This run uses the IHP SG13G2 PDK with a modified .lib file. The gates' delay, capacitance and power values were changed, so the results differ from those of the original IHP SG13G2. The other PDK files (.lef, .gds, wire RC) are unchanged.

<file path="src/rtl/mmio_gpo_ctrl_if.sv">
// MCS I/O bus slot seen by the GPO controller: select, strobes, address and data.
interface mmio_gpo_ctrl_if;
  logic        cs;
  logic        write;
  logic        read;
  logic [4:0]  addr;
  logic [31:0] write_data;
  logic [31:0] read_data;

  modport master (output cs, write, read, addr, write_data, input read_data);
  modport slave  (input cs, write, read, addr, write_data, output read_data);
endinterface

</file>
<file path="src/rtl/mmio_gpo_ctrl.sv">
// General-purpose output port with atomic SET/CLR/TOG, timed one-shot pulse and readback.
// Optional per-bit blink is compiled in when GPO_BLINK_EN is defined.
module mmio_gpo_ctrl #(
  parameter int W         = 8,
  parameter int PULSE_DEF = 1000,
  parameter int BLINK_DIV = 24
) (
  input  logic                  clk,
  input  logic                  reset_n,
  mmio_gpo_ctrl_if.slave        bus,
  output logic [W-1:0]          d_out
);

  typedef enum logic {IDLE, ACTIVE} state_e;

  localparam logic [15:0] LEN_RST = 16'(PULSE_DEF);

  state_e        state_q, state_d;
  logic [W-1:0]  out_q, out_d;
  logic [W-1:0]  pulseMask_q, pulseMask_d;
  logic [15:0]   cnt_q, cnt_d;
  logic [15:0]   len_q, len_d;

  logic          slotHit, wrEn, rdEn, pulseGo;
  logic [2:0]    regIdx;
  logic [W-1:0]  wdW;
  logic [W-1:0]  blinkView;
  logic [31:0]   outExt, maskExt, blinkExt, rdData;

  assign slotHit = (bus.addr[4:3] == 2'b00);
  assign wrEn    = bus.cs & bus.write & slotHit;
  assign rdEn    = bus.cs & bus.read & slotHit;
  assign regIdx  = bus.addr[2:0];
  assign wdW     = bus.write_data[W-1:0];
  assign pulseGo = wrEn && (regIdx == 3'd5) && (|wdW) && (|len_q);

  always_ff @(posedge clk or negedge reset_n) begin
    if (!reset_n) begin
      state_q     <= IDLE;
      out_q       <= '0;
      pulseMask_q <= '0;
      cnt_q       <= '0;
      len_q       <= LEN_RST;
    end else begin
      state_q     <= state_d;
      out_q       <= out_d;
      pulseMask_q <= pulseMask_d;
      cnt_q       <= cnt_d;
      len_q       <= len_d;
    end
  end

  // Pulse update (including expiry clear) first, then CPU write, so the CPU wins on bits it touches.
  always_comb begin
    state_d     = state_q;
    out_d       = out_q;
    pulseMask_d = pulseMask_q;
    cnt_d       = cnt_q;
    len_d       = len_q;

    case (state_q)
      IDLE: begin
        if (pulseGo) begin
          out_d       = out_q | wdW;
          pulseMask_d = wdW;
          cnt_d       = len_q;
          state_d     = ACTIVE;
        end
      end
      ACTIVE: begin
        if (pulseGo) begin
          out_d       = out_q | wdW;
          pulseMask_d = pulseMask_q | wdW;
          cnt_d       = len_q;
        end else if (cnt_q == 16'd1) begin
          out_d       = out_q & ~pulseMask_q;
          pulseMask_d = '0;
          cnt_d       = '0;
          state_d     = IDLE;
        end else begin
          cnt_d = cnt_q - 16'd1;
        end
      end
      default: state_d = IDLE;
    endcase

    if (wrEn) begin
      case (regIdx)
        3'd0:    out_d = wdW;
        3'd1:    out_d = out_d | wdW;
        3'd2:    out_d = out_d & ~wdW;
        3'd3:    out_d = out_d ^ wdW;
        3'd4:    len_d = bus.write_data[15:0];
        default: ;
      endcase
    end
  end

`ifdef GPO_BLINK_EN
  logic [BLINK_DIV-1:0] prescale_q;
  logic                 phase_q;
  logic [W-1:0]         blinkMask_q;

  // Phase flips each time the free-running prescaler wraps.
  always_ff @(posedge clk or negedge reset_n) begin
    if (!reset_n) begin
      prescale_q  <= '0;
      phase_q     <= 1'b0;
      blinkMask_q <= '0;
    end else begin
      prescale_q <= prescale_q + BLINK_DIV'(1);
      if (&prescale_q) phase_q <= ~phase_q;
      if (wrEn && (regIdx == 3'd7)) blinkMask_q <= wdW;
    end
  end

  assign blinkView = blinkMask_q;
  assign d_out     = out_q ^ ({W{phase_q}} & blinkMask_q);
`else
  assign blinkView = '0;
  assign d_out     = out_q;
`endif

  always_comb begin
    outExt           = '0;
    outExt[W-1:0]    = out_q;
    maskExt          = '0;
    maskExt[W-1:0]   = pulseMask_q;
    blinkExt         = '0;
    blinkExt[W-1:0]  = blinkView;
  end

  always_comb begin
    rdData = '0;
    if (rdEn) begin
      case (regIdx)
        3'd0:    rdData = outExt;
        3'd4:    rdData = {16'b0, len_q};
        3'd5:    rdData = maskExt;
        3'd6:    rdData = {cnt_q, 15'b0, (state_q == ACTIVE)};
        3'd7:    rdData = blinkExt;
        default: rdData = '0;
      endcase
    end
  end

  assign bus.read_data = rdData;

endmodule
</file>
<file path="src/flat_wrapper.sv">
// flat-port wrapper written by rule: the top's interface ports become plain ports
module mmio_gpo_ctrl_flat 
#(
  parameter int W         = 8,
  parameter int PULSE_DEF = 1000,
  parameter int BLINK_DIV = 24
)
  (clk, reset_n, d_out, bus_cs, bus_write, bus_read, bus_addr, bus_write_data, bus_read_data);
  mmio_gpo_ctrl_if bus_i ();
  input  logic clk;
  input  logic reset_n;
  output logic [W-1:0] d_out;
  input wire logic [$bits(bus_i.cs)-1:0] bus_cs;
  input wire logic [$bits(bus_i.write)-1:0] bus_write;
  input wire logic [$bits(bus_i.read)-1:0] bus_read;
  input wire logic [$bits(bus_i.addr)-1:0] bus_addr;
  input wire logic [$bits(bus_i.write_data)-1:0] bus_write_data;
  output wire logic [$bits(bus_i.read_data)-1:0] bus_read_data;
  assign bus_i.cs = bus_cs;
  assign bus_i.write = bus_write;
  assign bus_i.read = bus_read;
  assign bus_i.addr = bus_addr;
  assign bus_i.write_data = bus_write_data;
  assign bus_read_data = bus_i.read_data;
  mmio_gpo_ctrl #(.W(W), .PULSE_DEF(PULSE_DEF), .BLINK_DIV(BLINK_DIV)) u_core (.clk(clk), .reset_n(reset_n), .bus(bus_i), .d_out(d_out));
endmodule
</file>
<file path="config.mk">
export PLATFORM = ihp-sg13g2
export DESIGN_NAME = mmio_gpo_ctrl_flat
export DESIGN_NICKNAME = d
export VERILOG_FILES = /design/src/rtl/mmio_gpo_ctrl_if.sv /design/src/rtl/mmio_gpo_ctrl.sv /design/src/flat_wrapper.sv
export SDC_FILE = /design/constraint.sdc
export NUM_CORES = 1
export LEC_CHECK = 0
export ABC_CLOCK_PERIOD_IN_PS = 4100
export BUFFER_PORTS_ARGS = -buffer_cell sg13g2_buf_2
export CORE_ASPECT_RATIO = 0.75
export CORE_MARGIN = 22
export CORE_UTILIZATION = 58
export CTS_BUF_LIST = sg13g2_buf_8 sg13g2_buf_16
export DETAILED_ROUTE_END_ITERATION = 12
export LIB_FILES = /design/modified/sg13g2_stdcell_typ_1p20V_25C.lib
export PLACE_DENSITY = 0.87
export SLEW_MARGIN = 20
export SYNTH_ARGS = -nofsm -noshare
export SYNTH_HDL_FRONTEND = slang
export SYNTH_SLANG_ARGS = --single-unit
</file>
<file path="constraint.sdc">
create_clock -name clk -period 4.1 [get_ports clk]
set_input_delay 0 -clock clk [delete_from_list [all_inputs] [get_ports clk]]
set_output_delay 0 -clock clk [all_outputs]
set_load 0.05 [all_outputs]
</file>
<file path="ihp-sg13g2_excerpts/config.mk">
# From ihp-sg13g2/config.mk (excerpt)
# The design's config.mk overrides what is set with ?=.
export DONT_USE_CELLS += \
sg13g2_lgcp_1 \
sg13g2_sighold \
sg13g2_slgcp_1 \
sg13g2_dfrbp_2
export IO_PLACER_V ?= Metal2
export IO_PLACER_H ?= Metal3
export MIN_ROUTING_LAYER    ?= Metal2
export MAX_ROUTING_LAYER    ?= Metal5
</file>
<file path="ihp-sg13g2_excerpts/tech.lef">
# From ihp-sg13g2/lef/sg13g2_tech.lef (excerpt)
LAYER Metal1
  TYPE ROUTING ;
  DIRECTION HORIZONTAL ;
  PITCH 0.42 ;
  WIDTH 0.16 ;
END Metal1
LAYER Metal2
  TYPE ROUTING ;
  DIRECTION VERTICAL ;
  PITCH 0.48 ;
  WIDTH 0.20 ;
END Metal2
LAYER Metal3
  TYPE ROUTING ;
  DIRECTION HORIZONTAL ;
  PITCH 0.42 ;
  WIDTH 0.20 ;
END Metal3
LAYER Metal4
  TYPE ROUTING ;
  DIRECTION VERTICAL ;
  PITCH 0.48 ;
  WIDTH 0.20 ;
END Metal4
LAYER Metal5
  TYPE ROUTING ;
  DIRECTION HORIZONTAL ;
  PITCH 0.42 ;
  WIDTH 0.20 ;
END Metal5
# From ihp-sg13g2/lef/sg13g2_stdcell.lef (excerpt)
SITE CoreSite
  CLASS CORE ;
  SIZE 0.48 BY 3.78 ;
END CoreSite
</file>
<file path="ihp-sg13g2_excerpts/setRC.tcl">
# From ihp-sg13g2/setRC.tcl (excerpt)
# kohm/um and pF/um, for estimates until the routed wires are extracted.
set_layer_rc -layer Metal2 -resistance 2.53519E-03 -capacitance 1.69121E-04
set_layer_rc -layer Metal3 -resistance 1.54329E-03 -capacitance 1.82832E-04
set_layer_rc -layer Metal4 -resistance 6.31424E-04 -capacitance 1.66454E-04
set_layer_rc -layer Metal5 -resistance 6.84051E-04 -capacitance 8.57431E-05
set_wire_rc -signal -resistance 2.07259E-03 -capacitance 1.73072E-04
set_wire_rc -clock -resistance 2.48603E-03 -capacitance 1.44812E-04
</file>
<file path="ihp-sg13g2_excerpts/modified/cells.lib">
/* Modified .lib (not the original IHP SG13G2 values) */
/* An excerpt, not the whole library; the values are the modified ones that the flow read. Cells:
   for some kinds of gate, the type with the most total area after synthesis (run 1). It also covers
   part of the worst setup path after synthesis (run 1). Some of that path's arcs have their delay
   table, with only the index points near the path's slews and loads. Where several tables fit an
   arc's edges, the slowest sets its delay; tables that set no delay on this path are left out.
   Further tables are examples, with their first few index points only. Everything else is left out.
   */
/* /design/modified/sg13g2_stdcell_typ_1p20V_25C.lib (modified) */
library (sg13g2_stdcell_typ_1p20V_25C) {
  delay_model : table_lookup;
  capacitive_load_unit (1,pf);
  leakage_power_unit : "1pW";
  time_unit : "1ns";
  voltage_unit : "1V";
  nom_voltage : 1.2;
  power_lut_template (POWER_7x7ds1) {
    variable_1 : input_transition_time;
    variable_2 : total_output_net_capacitance;
  }
  lu_table_template (TIMING_DELAY_7x7ds1) {
    variable_1 : input_net_transition;
    variable_2 : total_output_net_capacitance;
  }
  power_lut_template (passive_POWER_7x1ds1) {
    variable_1 : input_transition_time;
  }
  cell (sg13g2_a21o_1) {
    area : 12.7008;
    pin (X) {
      direction : "output";
      function : "((A1*A2)+B1)";
      max_capacitance : 0.3;
      timing () {
        related_pin : "B1";
        timing_sense : positive_unate;
        timing_type : combinational;
        when : "(A1 * !A2)";
        cell_fall (TIMING_DELAY_7x7ds1) {
          index_1 ("0.0186, 0.0966, 0.174");
          index_2 ("0.001, 0.0234");
          values ( \
            "0.126196, 0.216654", \
            "0.17157, 0.262549", \
            "0.204621, 0.297727" \
          );
        }
      }
    }
    pin (A1) {
      direction : "input";
      capacitance : 0.0033698;
    }
    pin (A2) {
      direction : "input";
      capacitance : 0.0034811;
    }
    pin (B1) {
      direction : "input";
      capacitance : 0.00326322;
    }
  }
  cell (sg13g2_a22oi_1) {
    area : 10.8486;
    cell_leakage_power : 79.153;
    pin (Y) {
      direction : "output";
      function : "!((A1*A2)+(B1*B2))";
      max_capacitance : 0.3;
    }
    pin (A1) {
      direction : "input";
      capacitance : 0.00384848;
    }
    pin (A2) {
      direction : "input";
      capacitance : 0.00383866;
    }
    pin (B1) {
      direction : "input";
      capacitance : 0.00376696;
    }
    pin (B2) {
      direction : "input";
      capacitance : 0.00373908;
    }
  }
  cell (sg13g2_and2_1) {
    area : 9.072;
    cell_leakage_power : 79.8138;
    pin (X) {
      direction : "output";
      function : "(A*B)";
      max_capacitance : 0.3;
      timing () {
        related_pin : "B";
        timing_sense : positive_unate;
        timing_type : combinational;
        cell_fall (TIMING_DELAY_7x7ds1) {
          index_1 ("0.0186, 0.0966");
          index_2 ("0.001, 0.0234");
          values ( \
            "0.0755771, 0.145097", \
            "0.11976, 0.190671" \
          );
        }
      }
    }
    pin (A) {
      direction : "input";
      capacitance : 0.00236458;
    }
    pin (B) {
      direction : "input";
      capacitance : 0.00235859;
    }
  }
  cell (sg13g2_buf_1) {
    area : 7.2576;
    cell_leakage_power : 67.2934;
    pin (X) {
      direction : "output";
      function : "A";
      max_capacitance : 0.3;
    }
    pin (A) {
      direction : "input";
      capacitance : 0.00205968;
    }
  }
  cell (sg13g2_buf_2) {
    area : 9.072;
    pin (X) {
      direction : "output";
      function : "A";
      max_capacitance : 0.6;
      timing () {
        related_pin : "A";
        timing_sense : positive_unate;
        timing_type : combinational;
        cell_fall (TIMING_DELAY_7x7ds1) {
          index_1 ("0.0186, 0.0966");
          index_2 ("0.001, 0.0468");
          values ( \
            "0.0726468, 0.145856", \
            "0.115821, 0.190577" \
          );
        }
      }
    }
    pin (A) {
      direction : "input";
      capacitance : 0.00238353;
    }
  }
  cell (sg13g2_dfrbpq_1) {
    area : 48.9888;
    cell_leakage_power : 382.887;
    pin (Q) {
      direction : "output";
      function : "IQ";
      max_capacitance : 0.3;
      timing () {
        related_pin : "CLK";
        timing_sense : non_unate;
        timing_type : rising_edge;
        cell_fall (TIMING_DELAY_7x7ds1) {
          index_1 ("0.0186, 0.0966");
          index_2 ("0.001, 0.0234");
          values ( \
            "0.21137, 0.286492", \
            "0.262895, 0.338189" \
          );
        }
      }
    }
    pin (CLK) {
      direction : "input";
      capacitance : 0.00332362;
      internal_power () {
        rise_power (passive_POWER_7x1ds1) {
          index_1 ("0.0186, 0.0966");
          values ( \
            "0.0125934, 0.012153" \
          );
        }
      }
    }
    pin (D) {
      direction : "input";
      capacitance : 0.00170354;
    }
    pin (RESET_B) {
      direction : "input";
      capacitance : 0.00610399;
    }
    ff (IQ,IQN) {
      clear : "RESET_B'";
      clocked_on : "CLK";
      next_state : "D";
    }
  }
  cell (sg13g2_inv_1) {
    area : 5.4432;
    cell_leakage_power : 49.1425;
    pin (Y) {
      direction : "output";
      function : "!(A)";
      max_capacitance : 0.3;
      timing () {
        related_pin : "A";
        timing_sense : negative_unate;
        timing_type : combinational;
        cell_rise (TIMING_DELAY_7x7ds1) {
          index_1 ("0.0186, 0.0966, 0.174");
          index_2 ("0.001, 0.0234");
          values ( \
            "0.0197421, 0.081501", \
            "0.0382401, 0.122284", \
            "0.0474809, 0.154589" \
          );
        }
      }
    }
    pin (A) {
      direction : "input";
      capacitance : 0.00329757;
    }
  }
  cell (sg13g2_mux2_1) {
    area : 18.144;
    cell_leakage_power : 125.633;
    pin (X) {
      direction : "output";
      function : "(!S*A0)+(S*A1)";
      max_capacitance : 0.3;
      timing () {
        related_pin : "A0";
        timing_sense : positive_unate;
        timing_type : combinational;
        cell_fall (TIMING_DELAY_7x7ds1) {
          index_1 ("0.0186, 0.0966, 0.174");
          index_2 ("0.001, 0.0234");
          values ( \
            "0.122454, 0.216236", \
            "0.162267, 0.257423", \
            "0.192428, 0.290443" \
          );
        }
      }
      internal_power () {
        related_pin : "S";
        rise_power (POWER_7x7ds1) {
          index_1 ("0.0186, 0.0966");
          index_2 ("0.001, 0.0234");
          values ( \
            "0.0103475, 0.0107814", \
            "0.0102434, 0.0106553" \
          );
        }
      }
    }
    pin (A0) {
      direction : "input";
      capacitance : 0.00283616;
    }
    pin (A1) {
      direction : "input";
      capacitance : 0.0029423;
    }
    pin (S) {
      direction : "input";
      capacitance : 0.00515132;
    }
  }
  cell (sg13g2_nand2_1) {
    area : 7.2576;
    cell_leakage_power : 51.1847;
    pin (Y) {
      direction : "output";
      function : "!(A*B)";
      max_capacitance : 0.3;
    }
    pin (A) {
      direction : "input";
      capacitance : 0.00323224;
    }
    pin (B) {
      direction : "input";
      capacitance : 0.00333549;
    }
  }
  cell (sg13g2_nand3_1) {
    area : 9.072;
    pin (Y) {
      direction : "output";
      function : "!(A*B*C)";
      max_capacitance : 0.3;
      timing () {
        related_pin : "A";
        timing_sense : negative_unate;
        timing_type : combinational;
        cell_fall (TIMING_DELAY_7x7ds1) {
          index_1 ("0.174, 0.3294");
          index_2 ("0.001, 0.0234");
          values ( \
            "0.101904, 0.300272", \
            "0.128694, 0.370336" \
          );
        }
      }
    }
    pin (A) {
      direction : "input";
      capacitance : 0.00322534;
    }
    pin (B) {
      direction : "input";
      capacitance : 0.00337063;
    }
    pin (C) {
      direction : "input";
      capacitance : 0.00333667;
    }
  }
  cell (sg13g2_nor3_1) {
    area : 9.072;
    cell_leakage_power : 48.4929;
    pin (Y) {
      direction : "output";
      function : "!(A+B+C)";
      max_capacitance : 0.3;
    }
    pin (A) {
      direction : "input";
      capacitance : 0.00394438;
    }
    pin (B) {
      direction : "input";
      capacitance : 0.00395916;
    }
    pin (C) {
      direction : "input";
      capacitance : 0.00379738;
    }
  }
  cell (sg13g2_nor4_1) {
    area : 10.8864;
    pin (Y) {
      direction : "output";
      function : "!(A+B+C+D)";
      max_capacitance : 0.3;
      timing () {
        related_pin : "D";
        timing_sense : negative_unate;
        timing_type : combinational;
        cell_rise (TIMING_DELAY_7x7ds1) {
          index_1 ("0.0186, 0.0966");
          index_2 ("0.001, 0.0234, 0.039");
          values ( \
            "0.0719952, 0.344091, 0.529333", \
            "0.0966978, 0.369822, 0.555929" \
          );
        }
      }
    }
    pin (A) {
      direction : "input";
      capacitance : 0.00391264;
    }
    pin (B) {
      direction : "input";
      capacitance : 0.00393393;
    }
    pin (C) {
      direction : "input";
      capacitance : 0.00389375;
    }
    pin (D) {
      direction : "input";
      capacitance : 0.00371069;
    }
  }
  cell (sg13g2_o21ai_1) {
    area : 9.072;
    cell_leakage_power : 64.5864;
    pin (Y) {
      direction : "output";
      function : "!((A1+A2)*B1)";
      max_capacitance : 0.3;
      timing () {
        related_pin : "A1";
        timing_sense : negative_unate;
        timing_type : combinational;
        cell_rise (TIMING_DELAY_7x7ds1) {
          index_1 ("0.0186, 0.0966");
          index_2 ("0.001, 0.0234, 0.039");
          values ( \
            "0.0614942, 0.205737, 0.304505", \
            "0.0877204, 0.235549, 0.334578" \
          );
        }
      }
      internal_power () {
        related_pin : "B1";
        rise_power (POWER_7x7ds1) {
          index_1 ("0.0186, 0.0966, 0.174");
          index_2 ("0.001, 0.0234");
          values ( \
            "0.00207137, 0.00269951", \
            "0.00188378, 0.00241082", \
            "0.00206514, 0.0022339" \
          );
        }
      }
    }
    pin (A1) {
      direction : "input";
      capacitance : 0.00441673;
    }
    pin (A2) {
      direction : "input";
      capacitance : 0.00437619;
    }
    pin (B1) {
      direction : "input";
      capacitance : 0.00420462;
    }
  }
  cell (sg13g2_or2_1) {
    area : 9.072;
    cell_leakage_power : 48.2559;
    pin (X) {
      direction : "output";
      function : "(A+B)";
      max_capacitance : 0.3;
    }
    pin (A) {
      direction : "input";
      capacitance : 0.00291312;
    }
    pin (B) {
      direction : "input";
      capacitance : 0.0027106;
    }
  }
  cell (sg13g2_or4_1) {
    area : 14.5152;
    pin (X) {
      direction : "output";
      function : "(A+B+C+D)";
      max_capacitance : 0.3;
      timing () {
        related_pin : "A";
        timing_sense : positive_unate;
        timing_type : combinational;
        cell_fall (TIMING_DELAY_7x7ds1) {
          index_1 ("0.0186, 0.0966");
          index_2 ("0.001, 0.0234, 0.039");
          values ( \
            "0.163966, 0.240497, 0.276632", \
            "0.187009, 0.263521, 0.300289" \
          );
        }
      }
    }
    pin (A) {
      direction : "input";
      capacitance : 0.00305366;
    }
    pin (B) {
      direction : "input";
      capacitance : 0.00294664;
    }
    pin (C) {
      direction : "input";
      capacitance : 0.00290798;
    }
    pin (D) {
      direction : "input";
      capacitance : 0.0028111;
    }
  }
  cell (sg13g2_xnor2_1) {
    area : 14.5152;
    cell_leakage_power : 181.133;
    pin (Y) {
      direction : "output";
      function : "!(A^B)";
      max_capacitance : 0.3;
      timing () {
        related_pin : "A";
        timing_sense : non_unate;
        timing_type : combinational;
        cell_rise (TIMING_DELAY_7x7ds1) {
          index_1 ("0.0186, 0.0966");
          index_2 ("0.001, 0.0234");
          values ( \
            "0.0446048, 0.15286", \
            "0.067189, 0.179238" \
          );
        }
      }
    }
    pin (A) {
      direction : "input";
      capacitance : 0.00556557;
    }
    pin (B) {
      direction : "input";
      capacitance : 0.00503743;
    }
  }
}
</file>
The following results are with the modified .lib, not the original.
# Cells and area after synthesis (run 1), for the excerpt's cell types
[synth_cell_usage]
columns = ["lib_cell", "n", "area_um2"]
rows = [
  ["dfrbpq_1", 49, 2400.5],
  ["o21ai_1", 34, 308.4],
  ["mux2_1", 15, 272.2],
  ["and2_1", 29, 263.1],
  ["a22oi_1", 21, 227.8],
  ["nand2_1", 30, 217.7],
  ["nor3_1", 16, 145.2],
  ["xnor2_1", 8, 116.1],
  ["buf_1", 12, 87.1],
  ["nor4_1", 8, 87.1],
  ["inv_1", 13, 70.8],
  ["buf_2", 6, 54.4],
  ["a21o_1", 3, 38.1],
  ["nand3_1", 3, 27.2],
  ["or2_1", 2, 18.1],
  ["or4_1", 1, 14.5],
  ["types not in the excerpt (13)", 91, 905.4],
  ["total", 341, 5253.7],
]

# Cell delays on the worst setup path before layout (run 1)
# Ideal clock, no wire load.
[synth_launch]
path_kind = "register to register"
launch_clock_arrival_ns = 0.0000
[synth_path_arcs]
columns = ["lib_cell", "pins", "edges", "input_slew_ns", "fanout", "load_pF", "cell_delay_ns", "out_arrival_ns"]
rows = [
  ["dfrbpq_1", "CLK to Q", "rise to fall", 0.0000, 6, 0.0197, 0.2619, 0.2619],
  ["or4_1", "A to X", "fall to fall", 0.0934, 3, 0.0114, 0.2217, 0.4836],
  ["nor4_1", "D to Y", "fall to rise", 0.0607, 3, 0.0091, 0.1835, 0.6671],
  ["nand3_1", "A to Y", "rise to fall", 0.2158, 3, 0.0102, 0.1955, 0.8627],
  ["mux2_1", "A0 to X", "fall to fall", 0.1621, 1, 0.0023, 0.1937, 1.0563],
  ["buf_2", "A to X", "fall to fall", 0.0478, 8, 0.0275, 0.1315, 1.1878],
  ["and2_1", "B to X", "fall to fall", 0.0650, 1, 0.0032, 0.1087, 1.2965],
  ["a21o_1", "B1 to X", "fall to fall", 0.0282, 1, 0.0017, 0.1346, 1.4312],
]
[synth_path_end]
arrival_ns = 1.4312
required_time_ns = 3.9320
setup_slack_ns = 2.5008

The following results are with the modified .lib, not the original.
==> results of run 1 <==
## area by class of cell
| cell class | count | area, sq um | area share, % |
|---|---|---|---|
| timing repair buffer | 91 | 796.5 | 12.98 |
| multi-input combinational | 260 | 2618 | 42.67 |
| sequential | 49 | 2400 | 39.12 |
| clock inverter | 7 | 38.10 | 0.6209 |
| inverter | 13 | 70.76 | 1.153 |
| clock buffer | 9 | 212.3 | 3.459 |
## worst register-to-register path: stages, from the launching register on
cell and delay [ps]:
dfrbpq_1 320, nor4_1 90, and2_1 140, a221oi_1 750, buf_1 390, buf_1 220, buf_1 190, nor2_1 70
a22oi_1 110
## worst min-delay path by stage
stage,startpoint,to,slack [ps]
finish,reset_n,u_core.d_out[1],20
detailed placement,bus_write_data[8],u_core.len_q[8],180
global placement,bus_write_data[8],u_core.len_q[8],170
global route,reset_n,u_core.d_out[1],3
CTS,reset_n,u_core.d_out[1],7
floorplan,bus_write_data[5],u_core.len_q[5],90
## flip-flops by register name (all words and copies together) (netlist names)
name,flops
u_core.pulseMask_q,8
u_core.d_out,8
u_core.state_q,1
u_core.len_q,16
u_core.cnt_q,16
## cells by family after synthesis
logic type	synth area share, %
AO/OA/AOI/OAI	14.59
XOR/XNOR	3.039
buffers and inverters	4.490
flip-flops	45.69
multiplexers	5.180
AND/OR/NAND/NOR	27.01
## placed cells by master, fill, tap and decap left out
master	count
xnor2_1	8
dfrbpq_1	49
nor3_1	16
nor4_1	8
mux2_1	15
inv_1	20
buf_1	24
buf_2	65
nor2b_1	13
a21oi_1	18
xor2_1	3
a22oi_1	21
nand4_1	8
nor2_1	19
a21o_1	3
or3_1	1
o21ai_1	34
nand2b_1	12
or2_1	2
or4_1	1
buf_8	9
and2_1	29
nand2_1	30
nand2b_2	1
nand3b_1	9
and4_1	1
nand3_1	3
and3_1	3
a221oi_1	2
dlygate4sd3_1	2
## layer usage
layer / GRT usage, % / up-vias / wire length, um
Metal1: - / 1405 / -
Metal2: 19.82 / 1228 / 5789
Metal3: 12.94 / 72 / 5323
Metal4: 0 / 0 / 352
Metal5: 0 / - / 0
## power by group through the flow
stage / Sequential (mW) / Clock, mW / Combinational [mW]
floorplan: 0.978 / 0 / 0.136
global placement: 0.972 / 0 / 0.206
detailed placement: 0.977 / 0 / 0.214
CTS: 0.969 / 0.240 / 0.216
global route: 0.980 / 0.256 / 0.236
finish: 0.970 / 0.237 / 0.216
## repair_timing
action | 4_1_cts | 5_1_grt
hold buffers | 2 | 0
endpoints found under the setup margin | 0 | 0
hold endpoints to repair | 2 | 0
## through the flow
| stage | hold WS [ps] | cell area, sq um |
|---|---|---|
| floorplan | 94.91 | 5255 |
| global placement | 172.5 | 5853 |
| detailed placement | 176.3 | 5853 |
| CTS | 7.466 | 6136 |
| global route | 3.074 | 6136 |
| finish | 15.59 | 6136 |
==> impl_metrics.prom, run 1 <==
# TYPE chip_impl_metric gauge
chip_impl_info{name="timing.critical_path.cells",value="nor4_1 > and2_1 > a221oi_1 > buf_1 > buf_1 > buf_1 > nor2_1 > a22oi_1"} 1
chip_impl_metric{name="final_hold_viol_count",unit=""} 0
chip_impl_metric{name="synthDistinctLibCells",unit=""} 29
chip_impl_info{name="critPathCaptureType",value="flip-flop"} 1
chip_impl_metric{name="post_synth_net_total",unit=""} 383
chip_impl_metric{name="maxCapViolCount",unit=""} 0
chip_impl_metric{name="yosysSeqAreaShare",unit="%"} 45.69
chip_impl_metric{name="groute.usage.overall",unit="%"} 7.974
chip_impl_metric{name="routedWlPerCell",unit="um"} 26.72
chip_impl_metric{name="final_core_util",unit="%"} 70.63
chip_impl_metric{name="power.clock.fraction",unit="%"} 16.7
chip_impl_info{name="path_category_of_the_worst_min_delay_check",value="input pin to async pin"} 1
chip_impl_info{name="cts-root-buf",value="buf_8"} 1
chip_impl_metric{name="power.share.sequential",unit="%"} 68.1
chip_impl_metric{name="report.power.total",unit="mW"} 1.423
chip_impl_metric{name="antennaDiodeCount",unit=""} 0
chip_impl_metric{name="die-width",unit="um"} 153.9
chip_impl_metric{name="first_pass_grt_wire_length",unit="mm"} 17.60
chip_impl_metric{name="numPortBuffers",unit=""} 65
chip_impl_metric{name="critical_path.max_stage_delay",unit="ps"} 750
chip_impl_info{name="critical_path.most_common_cell",value="buf_1"} 1
chip_impl_metric{name="drt-initial-drc-count",unit=""} 157
chip_impl_metric{name="synthToLayoutAreaGrowth",unit="%"} 16.78
chip_impl_metric{name="tightest_pin_transition",unit="ps"} 905.3
chip_impl_metric{name="start_util",unit="%"} 60.48
chip_impl_metric{name="placed_cells",unit=""} 411
chip_impl_metric{name="vias",unit=""} 2705
chip_impl_metric{name="ir_drop",unit="mV"} 2.789
chip_impl_metric{name="r2r_setup_slack",unit="ps"} 1630
chip_impl_metric{name="drive_above_1_share",unit="%"} 17.48
chip_impl_metric{name="clk_latency",unit="ps"} 210
chip_impl_metric{name="pins_over_their_fanout_limit",unit=""} 0
chip_impl_metric{name="worst_clock_skew",unit="ps"} 4.402
chip_impl_info{name="cp-endpoint",value="u_core.cnt_q[6]"} 1
chip_impl_metric{name="rows",unit=""} 21
chip_impl_metric{name="io_pins",unit=""} 82
chip_impl_metric{name="remaining_drc_errors",unit=""} 0
chip_impl_metric{name="gr-total-overflow",unit=""} 0
chip_impl_metric{name="final.setup.worst_slack",unit="ps"} 1634
chip_impl_metric{name="numCtsBuffers",unit=""} 9
chip_impl_metric{name="antenna_found_initial",unit=""} 0
chip_impl_metric{name="layout_worst_path_cycle_share",unit="%"} 60.16
chip_impl_metric{name="die_h",unit="um"} 126.4
chip_impl_metric{name="worst-endpoint-arrival",unit="ps"} 2490
chip_impl_metric{name="switching_fraction",unit="%"} 24.49
chip_impl_metric{name="maximum_buffer_depth_of_the_clock_tree",unit=""} 2
chip_impl_metric{name="pwr_density_cell",unit="nW/um^2"} 231.9
chip_impl_metric{name="static-leakage-power",unit="nW"} 132.2
chip_impl_metric{name="max-slew-margin-rel",unit="%"} 63.89
chip_impl_metric{name="layout.filler_cells",unit=""} 425
chip_impl_info{name="yosysTopAreaCell",value="dfrbpq_1"} 1
chip_impl_metric{name="max_clock_freq",unit="MHz"} 405.4
chip_impl_metric{name="finalMaxSlewViolations",unit=""} 0
chip_impl_info{name="synth.top_cells.by_area",value="dfrbpq_1 (46%), o21ai_1 (5.9%), mux2_1 (5.2%)"} 1
chip_impl_metric{name="n_tap_cell",unit=""} 0
chip_impl_metric{name="setup_viol_count_final",unit=""} 0
chip_impl_info{name="worst_path_max_delay_cell",value="a221oi_1"} 1
chip_impl_info{name="synthTopCellsByCount",value="dfrbpq_1 (49), o21ai_1 (34), nand2_1 (30)"} 1
chip_impl_metric{name="power.internal",unit="mW"} 1.074
chip_impl_metric{name="vias_in_the_first_global_route",unit=""} 2671
chip_impl_metric{name="fin_tns_setup",unit="ps"} 0
chip_impl_info{name="synth_top_flop_cell",value="dfrbpq_1"} 1
chip_impl_info{name="critPathKind",value="flip-flop to flip-flop"} 1
chip_impl_metric{name="gp_congestion",unit=""} 0.5203
chip_impl_metric{name="post_cts_resized",unit=""} 0
chip_impl_metric{name="detail-route-antenna-nets",unit=""} 0
chip_impl_metric{name="power.switching",unit="uW"} 348.5
chip_impl_metric{name="htree_levels",unit=""} 3
chip_impl_metric{name="clk_transition_reported_paths",unit="ps"} 40
chip_impl_metric{name="postSynthRegisterBits",unit=""} 49
chip_impl_info{name="critPathLaunchType",value="flip-flop"} 1
chip_impl_metric{name="core",unit="sq um"} 8687
chip_impl_metric{name="drt-vias-per-instance",unit=""} 6.305
chip_impl_metric{name="die_area",unit="sq um"} 19460
chip_impl_metric{name="num-nets-final",unit=""} 466
chip_impl_metric{name="post_layout_minimum_cycle_time",unit="ps"} 2466
chip_impl_metric{name="maximum_number_of_pins_on_one_net_before_global_route_repair",unit=""} 9
chip_impl_metric{name="finish.cell_count_without_fillers",unit=""} 429
chip_impl_metric{name="final_wl",unit="mm"} 11.47
chip_impl_metric{name="critical_path_depth",unit=""} 8
chip_impl_metric{name="worst_ep_required_time",unit="ps"} 4120
chip_impl_info{name="critical-path-top-delay-family",value="compound AO/OA/AOI/OAI gates"} 1
chip_impl_info{name="tritoncts",value="built"} 1
chip_impl_metric{name="synth_largest_type_area_fraction",unit="%"} 45.69
chip_impl_metric{name="synth.yosys.warnings",unit=""} 1
chip_impl_info{name="cell_with_the_most_instances_after_synthesis",value="dfrbpq_1"} 1
chip_impl_metric{name="syn_area_per_cell",unit="sq um"} 15.41
chip_impl_metric{name="tritoncts_num_sinks",unit=""} 49
chip_impl_metric{name="pre_cts_slack",unit="ps"} 1689
chip_impl_info{name="rsz_0062_raised_after_global_routing",value="false"} 1
chip_impl_metric{name="synth_cells",unit=""} 341
chip_impl_metric{name="dr.pass1.iters",unit=""} 4
chip_impl_metric{name="dp.final_hpwl",unit="mm"} 9.096
chip_impl_metric{name="crit_path_buf_inv_count",unit=""} 3
chip_impl_info{name="critical_path.reg2reg.startpoint",value="u_core.len_q[4]"} 1
chip_impl_info{name="crit_start",value="u_core.len_q[4]"} 1
chip_impl_info{name="worstReg2RegEnd",value="u_core.cnt_q[6]"} 1
chip_impl_metric{name="combinationalPowerShare",unit="%"} 15.2
chip_impl_metric{name="rr_worst_depth",unit=""} 8
chip_impl_metric{name="cts_setup_buffers",unit=""} 0
chip_impl_metric{name="timing.critical_path.fanout_max",unit=""} 8
chip_impl_metric{name="post_synth_instance_area",unit="sq um"} 5255
chip_impl_info{name="outcome",value="finished clean"} 1
Power figures use the tool's default switching activity.
==> inputs of run 2 (changes only) <==
--- a/config.mk
+++ b/config.mk
@@ -5,15 +5,15 @@
 export SDC_FILE = /design/constraint.sdc
 export NUM_CORES = 1
 export LEC_CHECK = 0
-export ABC_CLOCK_PERIOD_IN_PS = 4100
+export ABC_CLOCK_PERIOD_IN_PS = 2080
 export BUFFER_PORTS_ARGS = -buffer_cell sg13g2_buf_2
 export CORE_ASPECT_RATIO = 0.75
 export CORE_MARGIN = 22
-export CORE_UTILIZATION = 58
+export CORE_UTILIZATION = 49
 export CTS_BUF_LIST = sg13g2_buf_8 sg13g2_buf_16
 export DETAILED_ROUTE_END_ITERATION = 12
 export LIB_FILES = /design/modified/sg13g2_stdcell_typ_1p20V_25C.lib
-export PLACE_DENSITY = 0.87
+export PLACE_DENSITY = 0.78
 export SLEW_MARGIN = 20
 export SYNTH_ARGS = -nofsm -noshare
 export SYNTH_HDL_FRONTEND = slang
==> constraint.sdc (replaced) <==
create_clock -name clk -period 2.08 [get_ports clk]
set_input_delay 0 -clock clk [delete_from_list [all_inputs] [get_ports clk]]
set_output_delay 0 -clock clk [all_outputs]
set_load 0.05 [all_outputs]
The following results are with the modified .lib, not the original.
==> impl_metrics.prom, run 2 (synthesis gave the netlist of run 1 again) <==
# TYPE chip_impl_metric gauge
chip_impl_info{name="critPathKind",value="flip-flop to flip-flop"} 1
chip_impl_metric{name="layout.filler_cells",unit=""} 568
chip_impl_metric{name="tritoncts_num_sinks",unit=""} 49
chip_impl_info{name="hold_path_sink",value="u_core.len_q[5]"} 1
chip_impl_metric{name="pwr_density_cell",unit="nW/um^2"} 453.1
chip_impl_metric{name="pins_over_their_fanout_limit",unit=""} 0
chip_impl_info{name="cts-root-buf",value="buf_8"} 1
chip_impl_metric{name="crit_path_buf_inv_count",unit=""} 1
chip_impl_metric{name="final_wl",unit="mm"} 12.71
chip_impl_metric{name="clk_transition_reported_paths",unit="ps"} 40
chip_impl_metric{name="numPortBuffers",unit=""} 65
chip_impl_info{name="reg_top3",value="u_core.cnt_q x16, u_core.len_q x16"} 1
chip_impl_metric{name="drive_above_1_share",unit="%"} 18.02
chip_impl_info{name="layout_commonest_cell",value="buf_2"} 1
chip_impl_metric{name="static-leakage-power",unit="nW"} 199.5
chip_impl_metric{name="die_h",unit="um"} 133.7
chip_impl_metric{name="htree_levels",unit=""} 3
chip_impl_metric{name="final_core_util",unit="%"} 60.47
chip_impl_metric{name="fin_tns_setup",unit="ps"} 0
chip_impl_metric{name="worst-endpoint-arrival",unit="ps"} 1960
chip_impl_metric{name="drt-initial-drc-count",unit=""} 155
chip_impl_info{name="outcome",value="finished clean"} 1
chip_impl_metric{name="n_tap_cell",unit=""} 0
chip_impl_info{name="timing.critical_path.cells",value="nand2b_1 > nor4_1 > a221oi_1 > buf_2 > nor2_1 > a221oi_1 > nand3b_1"} 1
chip_impl_metric{name="clk_latency",unit="ps"} 220
chip_impl_metric{name="routedWlPerCell",unit="um"} 28.63
chip_impl_metric{name="pre_cts_slack",unit="ps"} 157.3
chip_impl_info{name="critPathCaptureType",value="flip-flop"} 1
chip_impl_metric{name="final_hold_viol_count",unit=""} 0
chip_impl_metric{name="layout_worst_path_cycle_share",unit="%"} 92.18
chip_impl_metric{name="final.setup.worst_slack",unit="ps"} 162.6
chip_impl_metric{name="first_pass_grt_wire_length",unit="mm"} 19.32
chip_impl_metric{name="antenna_found_initial",unit=""} 0
chip_impl_metric{name="finalMaxSlewViolations",unit=""} 0
chip_impl_metric{name="vias_in_the_first_global_route",unit=""} 2875
chip_impl_metric{name="remaining_drc_errors",unit=""} 0
chip_impl_metric{name="tightest_pin_transition",unit="ps"} 546.1
chip_impl_metric{name="dr.pass1.iters",unit=""} 4
chip_impl_metric{name="worst_ep_required_time",unit="ps"} 2130
chip_impl_info{name="critPathLaunchType",value="flip-flop"} 1
chip_impl_metric{name="maximum_number_of_pins_on_one_net_before_global_route_repair",unit=""} 9
chip_impl_metric{name="maximum_buffer_depth_of_the_clock_tree",unit=""} 2
chip_impl_metric{name="die_area",unit="sq um"} 21870
chip_impl_metric{name="numCtsBuffers",unit=""} 9
chip_impl_info{name="path_category_of_the_worst_min_delay_check",value="input pin to flip-flop"} 1
chip_impl_metric{name="holdPathStages",unit=""} 2
chip_impl_info{name="critical_path.reg2reg.startpoint",value="u_core.len_q[14]"} 1
chip_impl_metric{name="drt-vias-per-instance",unit=""} 6.408
chip_impl_metric{name="rr_worst_depth",unit=""} 7
chip_impl_info{name="rsz_0062_raised_after_global_routing",value="false"} 1
chip_impl_info{name="critical-path-top-delay-family",value="simple AND/OR/NAND/NOR gates"} 1
chip_impl_metric{name="setup_viol_count_final",unit=""} 0
chip_impl_metric{name="gr-total-overflow",unit=""} 0
chip_impl_metric{name="synthToLayoutAreaGrowth",unit="%"} 19.10
chip_impl_info{name="most-common-layout-cells",value="buf_2 (68), dfrbpq_1 (49), buf_1 (35)"} 1
chip_impl_metric{name="gp_congestion",unit=""} 0.5209
chip_impl_metric{name="max_clock_freq",unit="MHz"} 521.5
chip_impl_metric{name="die-width",unit="um"} 163.6
chip_impl_metric{name="io_pins",unit=""} 82
chip_impl_metric{name="r2r_setup_slack",unit="ps"} 160
chip_impl_info{name="tritoncts",value="built"} 1
chip_impl_metric{name="vias",unit=""} 2845
chip_impl_metric{name="rows",unit=""} 23
chip_impl_metric{name="dp.final_hpwl",unit="mm"} 9.892
chip_impl_metric{name="detail-route-antenna-nets",unit=""} 0
chip_impl_metric{name="post_layout_minimum_cycle_time",unit="ps"} 1917
chip_impl_metric{name="maxCapViolCount",unit=""} 0
chip_impl_info{name="worst_path_max_delay_cell",value="dfrbpq_1"} 1
chip_impl_metric{name="groute.usage.overall",unit="%"} 7.937
chip_impl_metric{name="worst_clock_skew",unit="ps"} 3.579
chip_impl_info{name="critical_path.most_common_cell",value="a221oi_1"} 1
chip_impl_info{name="timing.hold.worst.start",value="bus_write_data[5]"} 1
chip_impl_metric{name="timing.critical_path.fanout_max",unit=""} 8
chip_impl_metric{name="start_util",unit="%"} 50.77
chip_impl_metric{name="max-slew-margin-rel",unit="%"} 78.22
chip_impl_metric{name="hold_slack",unit="ps"} 17.00
chip_impl_metric{name="ir_drop",unit="mV"} 6.302
chip_impl_metric{name="core",unit="sq um"} 10350
chip_impl_metric{name="num-nets-final",unit=""} 481
chip_impl_metric{name="critical_path.max_stage_delay",unit="ps"} 300
chip_impl_info{name="worstReg2RegEnd",value="u_core.d_out[6]"} 1
chip_impl_metric{name="antennaDiodeCount",unit=""} 0
run 2: changes by cell type in the layout (fill, tap and decap cells not counted), sizes merged:
| cell | previous run | this run |
|---|---|---|
| buf | 98 | 113 |
run 2: how the worst max path moves through the flow:
stage,startpoint,slack (ps),end,cells past startpoint
6_report,u_core.len_q[14],160,u_core.d_out[6],7
5_1_grt,u_core.len_q[14],40,u_core.d_out[6],7
4_1_cts,u_core.len_q[2],130,u_core.d_out[2],7
3_5_place_dp,u_core.len_q[6],160,u_core.d_out[6],7
3_3_place_gp,u_core.cnt_q[9],190,u_core.d_out[6],6
2_1_floorplan,u_core.cnt_q[9],480,u_core.pulseMask_q[6],7
run 2: what timing repair did:
action | 4_1_cts | 5_1_grt
setup endpoints to repair | 0 | 8
setup buffers | 0 | 3
gates resized for setup | 0 | 1
hold buffers | 2 | 0
endpoints found under the hold margin | 2 | 0
run 2: routing by layer:
metal	track usage (%)	vias to the layer above	wire, um
Metal3	13.65	102	5937
Metal2	18.06	1304	6115
Metal4	0.6117	2	613
Metal5	0	-	44
Metal1	-	1437	-
run 2: metrics by stage:
stage | power (mW) | std cells | area, sq um
3_5_place_dp | 2.359 | 423 | 5951
2_1_floorplan | 2.196 | 341 | 5255
3_3_place_gp | 2.336 | 423 | 5951
4_1_cts | 2.838 | 441 | 6234
6_report | 2.836 | 444 | 6258
5_1_grt | 2.931 | 444 | 6258
run 2: report_power, final:
| part | internal [mW] | switching (mW) |
|---|---|---|
| combinational | 0.167 | 0.291 |
| clock | 0.211 | 0.272 |
| sequential | 1.74 | 0.151 |
| total | 2.12 | 0.714 |
run 2: cell type report:
| cell class | count | area [sq um] | share of cell area [%] |
|---|---|---|---|
| clock inverter | 7 | 38.10 | 0.6089 |
| clock buffer | 9 | 212.3 | 3.392 |
| multi-input combinational | 260 | 2618 | 41.84 |
| sequential | 49 | 2400 | 38.36 |
| timing repair buffer | 106 | 918.1 | 14.67 |
| inverter | 13 | 70.76 | 1.131 |
==> inputs of run 3 (changes only) <==
--- a/config.mk
+++ b/config.mk
@@ -6,15 +6,14 @@
 export NUM_CORES = 1
 export LEC_CHECK = 0
 export ABC_CLOCK_PERIOD_IN_PS = 2080
-export BUFFER_PORTS_ARGS = -buffer_cell sg13g2_buf_2
 export CORE_ASPECT_RATIO = 0.75
 export CORE_MARGIN = 22
-export CORE_UTILIZATION = 49
+export CORE_UTILIZATION = 57
 export CTS_BUF_LIST = sg13g2_buf_8 sg13g2_buf_16
 export DETAILED_ROUTE_END_ITERATION = 12
+export DONT_BUFFER_PORTS = 1
 export LIB_FILES = /design/modified/sg13g2_stdcell_typ_1p20V_25C.lib
 export PLACE_DENSITY = 0.78
-export SLEW_MARGIN = 20
 export SYNTH_ARGS = -nofsm -noshare
 export SYNTH_HDL_FRONTEND = slang
 export SYNTH_SLANG_ARGS = --single-unit
The following results are with the modified .lib, not the original.
==> impl_metrics.prom, run 3 (synthesis gave the netlist of run 1 again) <==
# TYPE chip_impl_metric gauge
chip_impl_info{name="outcome",value="finished, violations left"} 1
chip_impl_info{name="failed_checks",value="max-fanout violations"} 1
chip_impl_info{name="most-common-layout-cells",value="dfrbpq_1 (49), o21ai_1 (34), nand2_1 (30)"} 1
chip_impl_metric{name="worst-endpoint-arrival",unit="ps"} 1950
chip_impl_metric{name="drive_above_1_share",unit="%"} 3.846
chip_impl_metric{name="hold_slack",unit="ps"} 33.95
chip_impl_metric{name="finish.cell_count_without_fillers",unit=""} 390
chip_impl_metric{name="fin_tns_setup",unit="ps"} 0
chip_impl_metric{name="worst_clock_skew",unit="ps"} 5.724
chip_impl_metric{name="maximum_buffer_depth_of_the_clock_tree",unit=""} 2
chip_impl_metric{name="core",unit="sq um"} 8764
chip_impl_metric{name="layout_worst_path_cycle_share",unit="%"} 91.82
chip_impl_metric{name="vias",unit=""} 2622
chip_impl_metric{name="drt-vias-per-instance",unit=""} 6.723
chip_impl_metric{name="max-slew-margin-rel",unit="%"} 69.07
chip_impl_metric{name="pins_over_their_fanout_limit",unit=""} 2
chip_impl_metric{name="maxCapViolCount",unit=""} 0
chip_impl_metric{name="final_core_util",unit="%"} 67.62
chip_impl_info{name="layout_commonest_cell",value="dfrbpq_1"} 1
chip_impl_metric{name="dp.final_hpwl",unit="mm"} 8.559
chip_impl_metric{name="die_area",unit="sq um"} 19690
chip_impl_metric{name="pre_cts_slack",unit="ps"} 123.3
chip_impl_info{name="critPathLaunchType",value="flip-flop"} 1
chip_impl_info{name="worst_path_max_delay_cell",value="dfrbpq_1"} 1
chip_impl_metric{name="final_wl",unit="mm"} 11.57
chip_impl_metric{name="maximum_number_of_pins_on_one_net_before_global_route_repair",unit=""} 50
chip_impl_info{name="critPathKind",value="flip-flop to flip-flop"} 1
chip_impl_metric{name="seqCellArea",unit="sq um"} 2400
chip_impl_metric{name="first_pass_grt_wire_length",unit="mm"} 17.76
chip_impl_metric{name="synthToLayoutAreaGrowth",unit="%"} 12.78
chip_impl_metric{name="htree_levels",unit=""} 3
chip_impl_metric{name="gr-total-overflow",unit=""} 0
chip_impl_metric{name="timing.critical_path.fanout_max",unit=""} 6
chip_impl_info{name="rsz_0062_raised_after_global_routing",value="false"} 1
chip_impl_info{name="grt-busiest-layer",value="Metal2"} 1
chip_impl_metric{name="multi_input_comb_area",unit="sq um"} 2618
chip_impl_metric{name="clk_transition_reported_paths",unit="ps"} 40
chip_impl_metric{name="grt_use_metal3",unit="%"} 13.54
chip_impl_info{name="critPathCaptureType",value="flip-flop"} 1
chip_impl_metric{name="start_util",unit="%"} 59.96
chip_impl_metric{name="postLayoutCellArea",unit="sq um"} 5926
chip_impl_metric{name="setup_viol_count_final",unit=""} 0
chip_impl_metric{name="tritoncts_num_sinks",unit=""} 49
chip_impl_metric{name="rows",unit=""} 21
chip_impl_info{name="critical-path-top-delay-family",value="simple AND/OR/NAND/NOR gates"} 1
chip_impl_metric{name="post_cts_resized",unit=""} 0
chip_impl_metric{name="numPortBuffers",unit=""} 0
chip_impl_metric{name="n_tap_cell",unit=""} 0
chip_impl_metric{name="num-nets-final",unit=""} 427
chip_impl_info{name="tritoncts",value="built"} 1
chip_impl_info{name="cts-root-buf",value="buf_8"} 1
chip_impl_metric{name="pwr_density_cell",unit="nW/um^2"} 471.1
chip_impl_metric{name="worst_ep_required_time",unit="ps"} 2120
chip_impl_metric{name="final_hold_viol_count",unit=""} 0
chip_impl_metric{name="critical_path.max_stage_delay",unit="ps"} 310
chip_impl_metric{name="groute.usage.overall",unit="%"} 8.083
chip_impl_info{name="reg_top3",value="u_core.cnt_q x16, u_core.len_q x16"} 1
chip_impl_metric{name="vias_in_the_first_global_route",unit=""} 2632
chip_impl_metric{name="detail-route-antenna-nets",unit=""} 0
chip_impl_metric{name="die_h",unit="um"} 127.2
chip_impl_metric{name="layout.filler_cells",unit=""} 440
chip_impl_metric{name="detailed_place.area",unit="sq um"} 5313
chip_impl_info{name="timing.critical_path.cells",value="or4_1 > nor4_1 > nand3_1 > nor2_1 > a221oi_1 > nand3b_1"} 1
chip_impl_metric{name="ir_drop",unit="mV"} 5.399
chip_impl_metric{name="final.setup.worst_slack",unit="ps"} 170.2
chip_impl_metric{name="tightest_pin_transition",unit="ps"} 775.7
chip_impl_metric{name="routedWlPerCell",unit="um"} 29.65
chip_impl_metric{name="crit_path_buf_inv_count",unit=""} 0
chip_impl_metric{name="clk_latency",unit="ps"} 210
chip_impl_info{name="path_category_of_the_worst_min_delay_check",value="input pin to flip-flop"} 1
chip_impl_metric{name="grtUsagemetal2",unit="%"} 19.45
chip_impl_metric{name="finalMaxSlewViolations",unit=""} 0
chip_impl_metric{name="antenna_found_initial",unit=""} 0
chip_impl_metric{name="gp_congestion",unit=""} 0.5051
chip_impl_metric{name="gr_util_metal4",unit="%"} 0.09510
chip_impl_metric{name="placed_cells",unit=""} 352
chip_impl_metric{name="remaining_drc_errors",unit=""} 0
chip_impl_metric{name="static-leakage-power",unit="nW"} 143.6
chip_impl_metric{name="post_layout_minimum_cycle_time",unit="ps"} 1910
chip_impl_metric{name="max_clock_freq",unit="MHz"} 523.6
chip_impl_metric{name="die-width",unit="um"} 154.9
chip_impl_metric{name="io_pins",unit=""} 82
chip_impl_metric{name="dr.pass1.iters",unit=""} 4
chip_impl_metric{name="report.power.total",unit="mW"} 2.792
chip_impl_metric{name="drt-initial-drc-count",unit=""} 156
chip_impl_metric{name="antennaDiodeCount",unit=""} 0
chip_impl_metric{name="numCtsBuffers",unit=""} 9
[run 3: routing by layer]
layer,part of all wire (%),up-vias,routed length [um]
Metal1,-,1326,-
Metal5,0.17,-,20
Metal4,3.6,2,421
Metal3,47,83,5403
Metal2,49,1211,5721
[run 3: power by group]
part           switching (mW)  internal [mW]  total [mW]
combinational           0.195          0.159       0.354
sequential              0.218           1.74        1.96
clock                   0.265          0.211       0.476
[run 3: worst paths after layout]
path	start	to	slack [ps]	depth (start not counted)
max	u_core.cnt_q[9]	u_core.d_out[6]	170	6
min	bus_addr[1]	u_core.d_out[7]	30	3
max reg2reg	u_core.cnt_q[9]	u_core.d_out[6]	170	6
min reg2reg	u_core.len_q[15]	u_core.cnt_q[15]	420	2
max in group asynchronous	reset_n	u_core.len_q[10]	900	1
min in group asynchronous	reset_n	u_core.len_q[6]	60	1
[run 3: final cells by class]
cell class | instances | area share, %
timing repair buffer | 52 | 9.890
multi-input combinational | 260 | 44.18
clock buffer | 9 | 3.582
sequential | 49 | 40.51
inverter | 13 | 1.194
clock inverter | 7 | 0.6430
[run 3: worst min-delay path, stage by stage]
cell and delay (ps):
o21ai_1 50, a21oi_1 80, o21ai_1 70
[run 3: repair_timing]
| item | in CTS | in global routing |
|---|---|---|
| setup buffers | 0 | 3 |
| hold buffers | 17 | 2 |
| endpoints found under the setup margin | 0 | 12 |
| hold endpoints to repair | 80 | 29 |
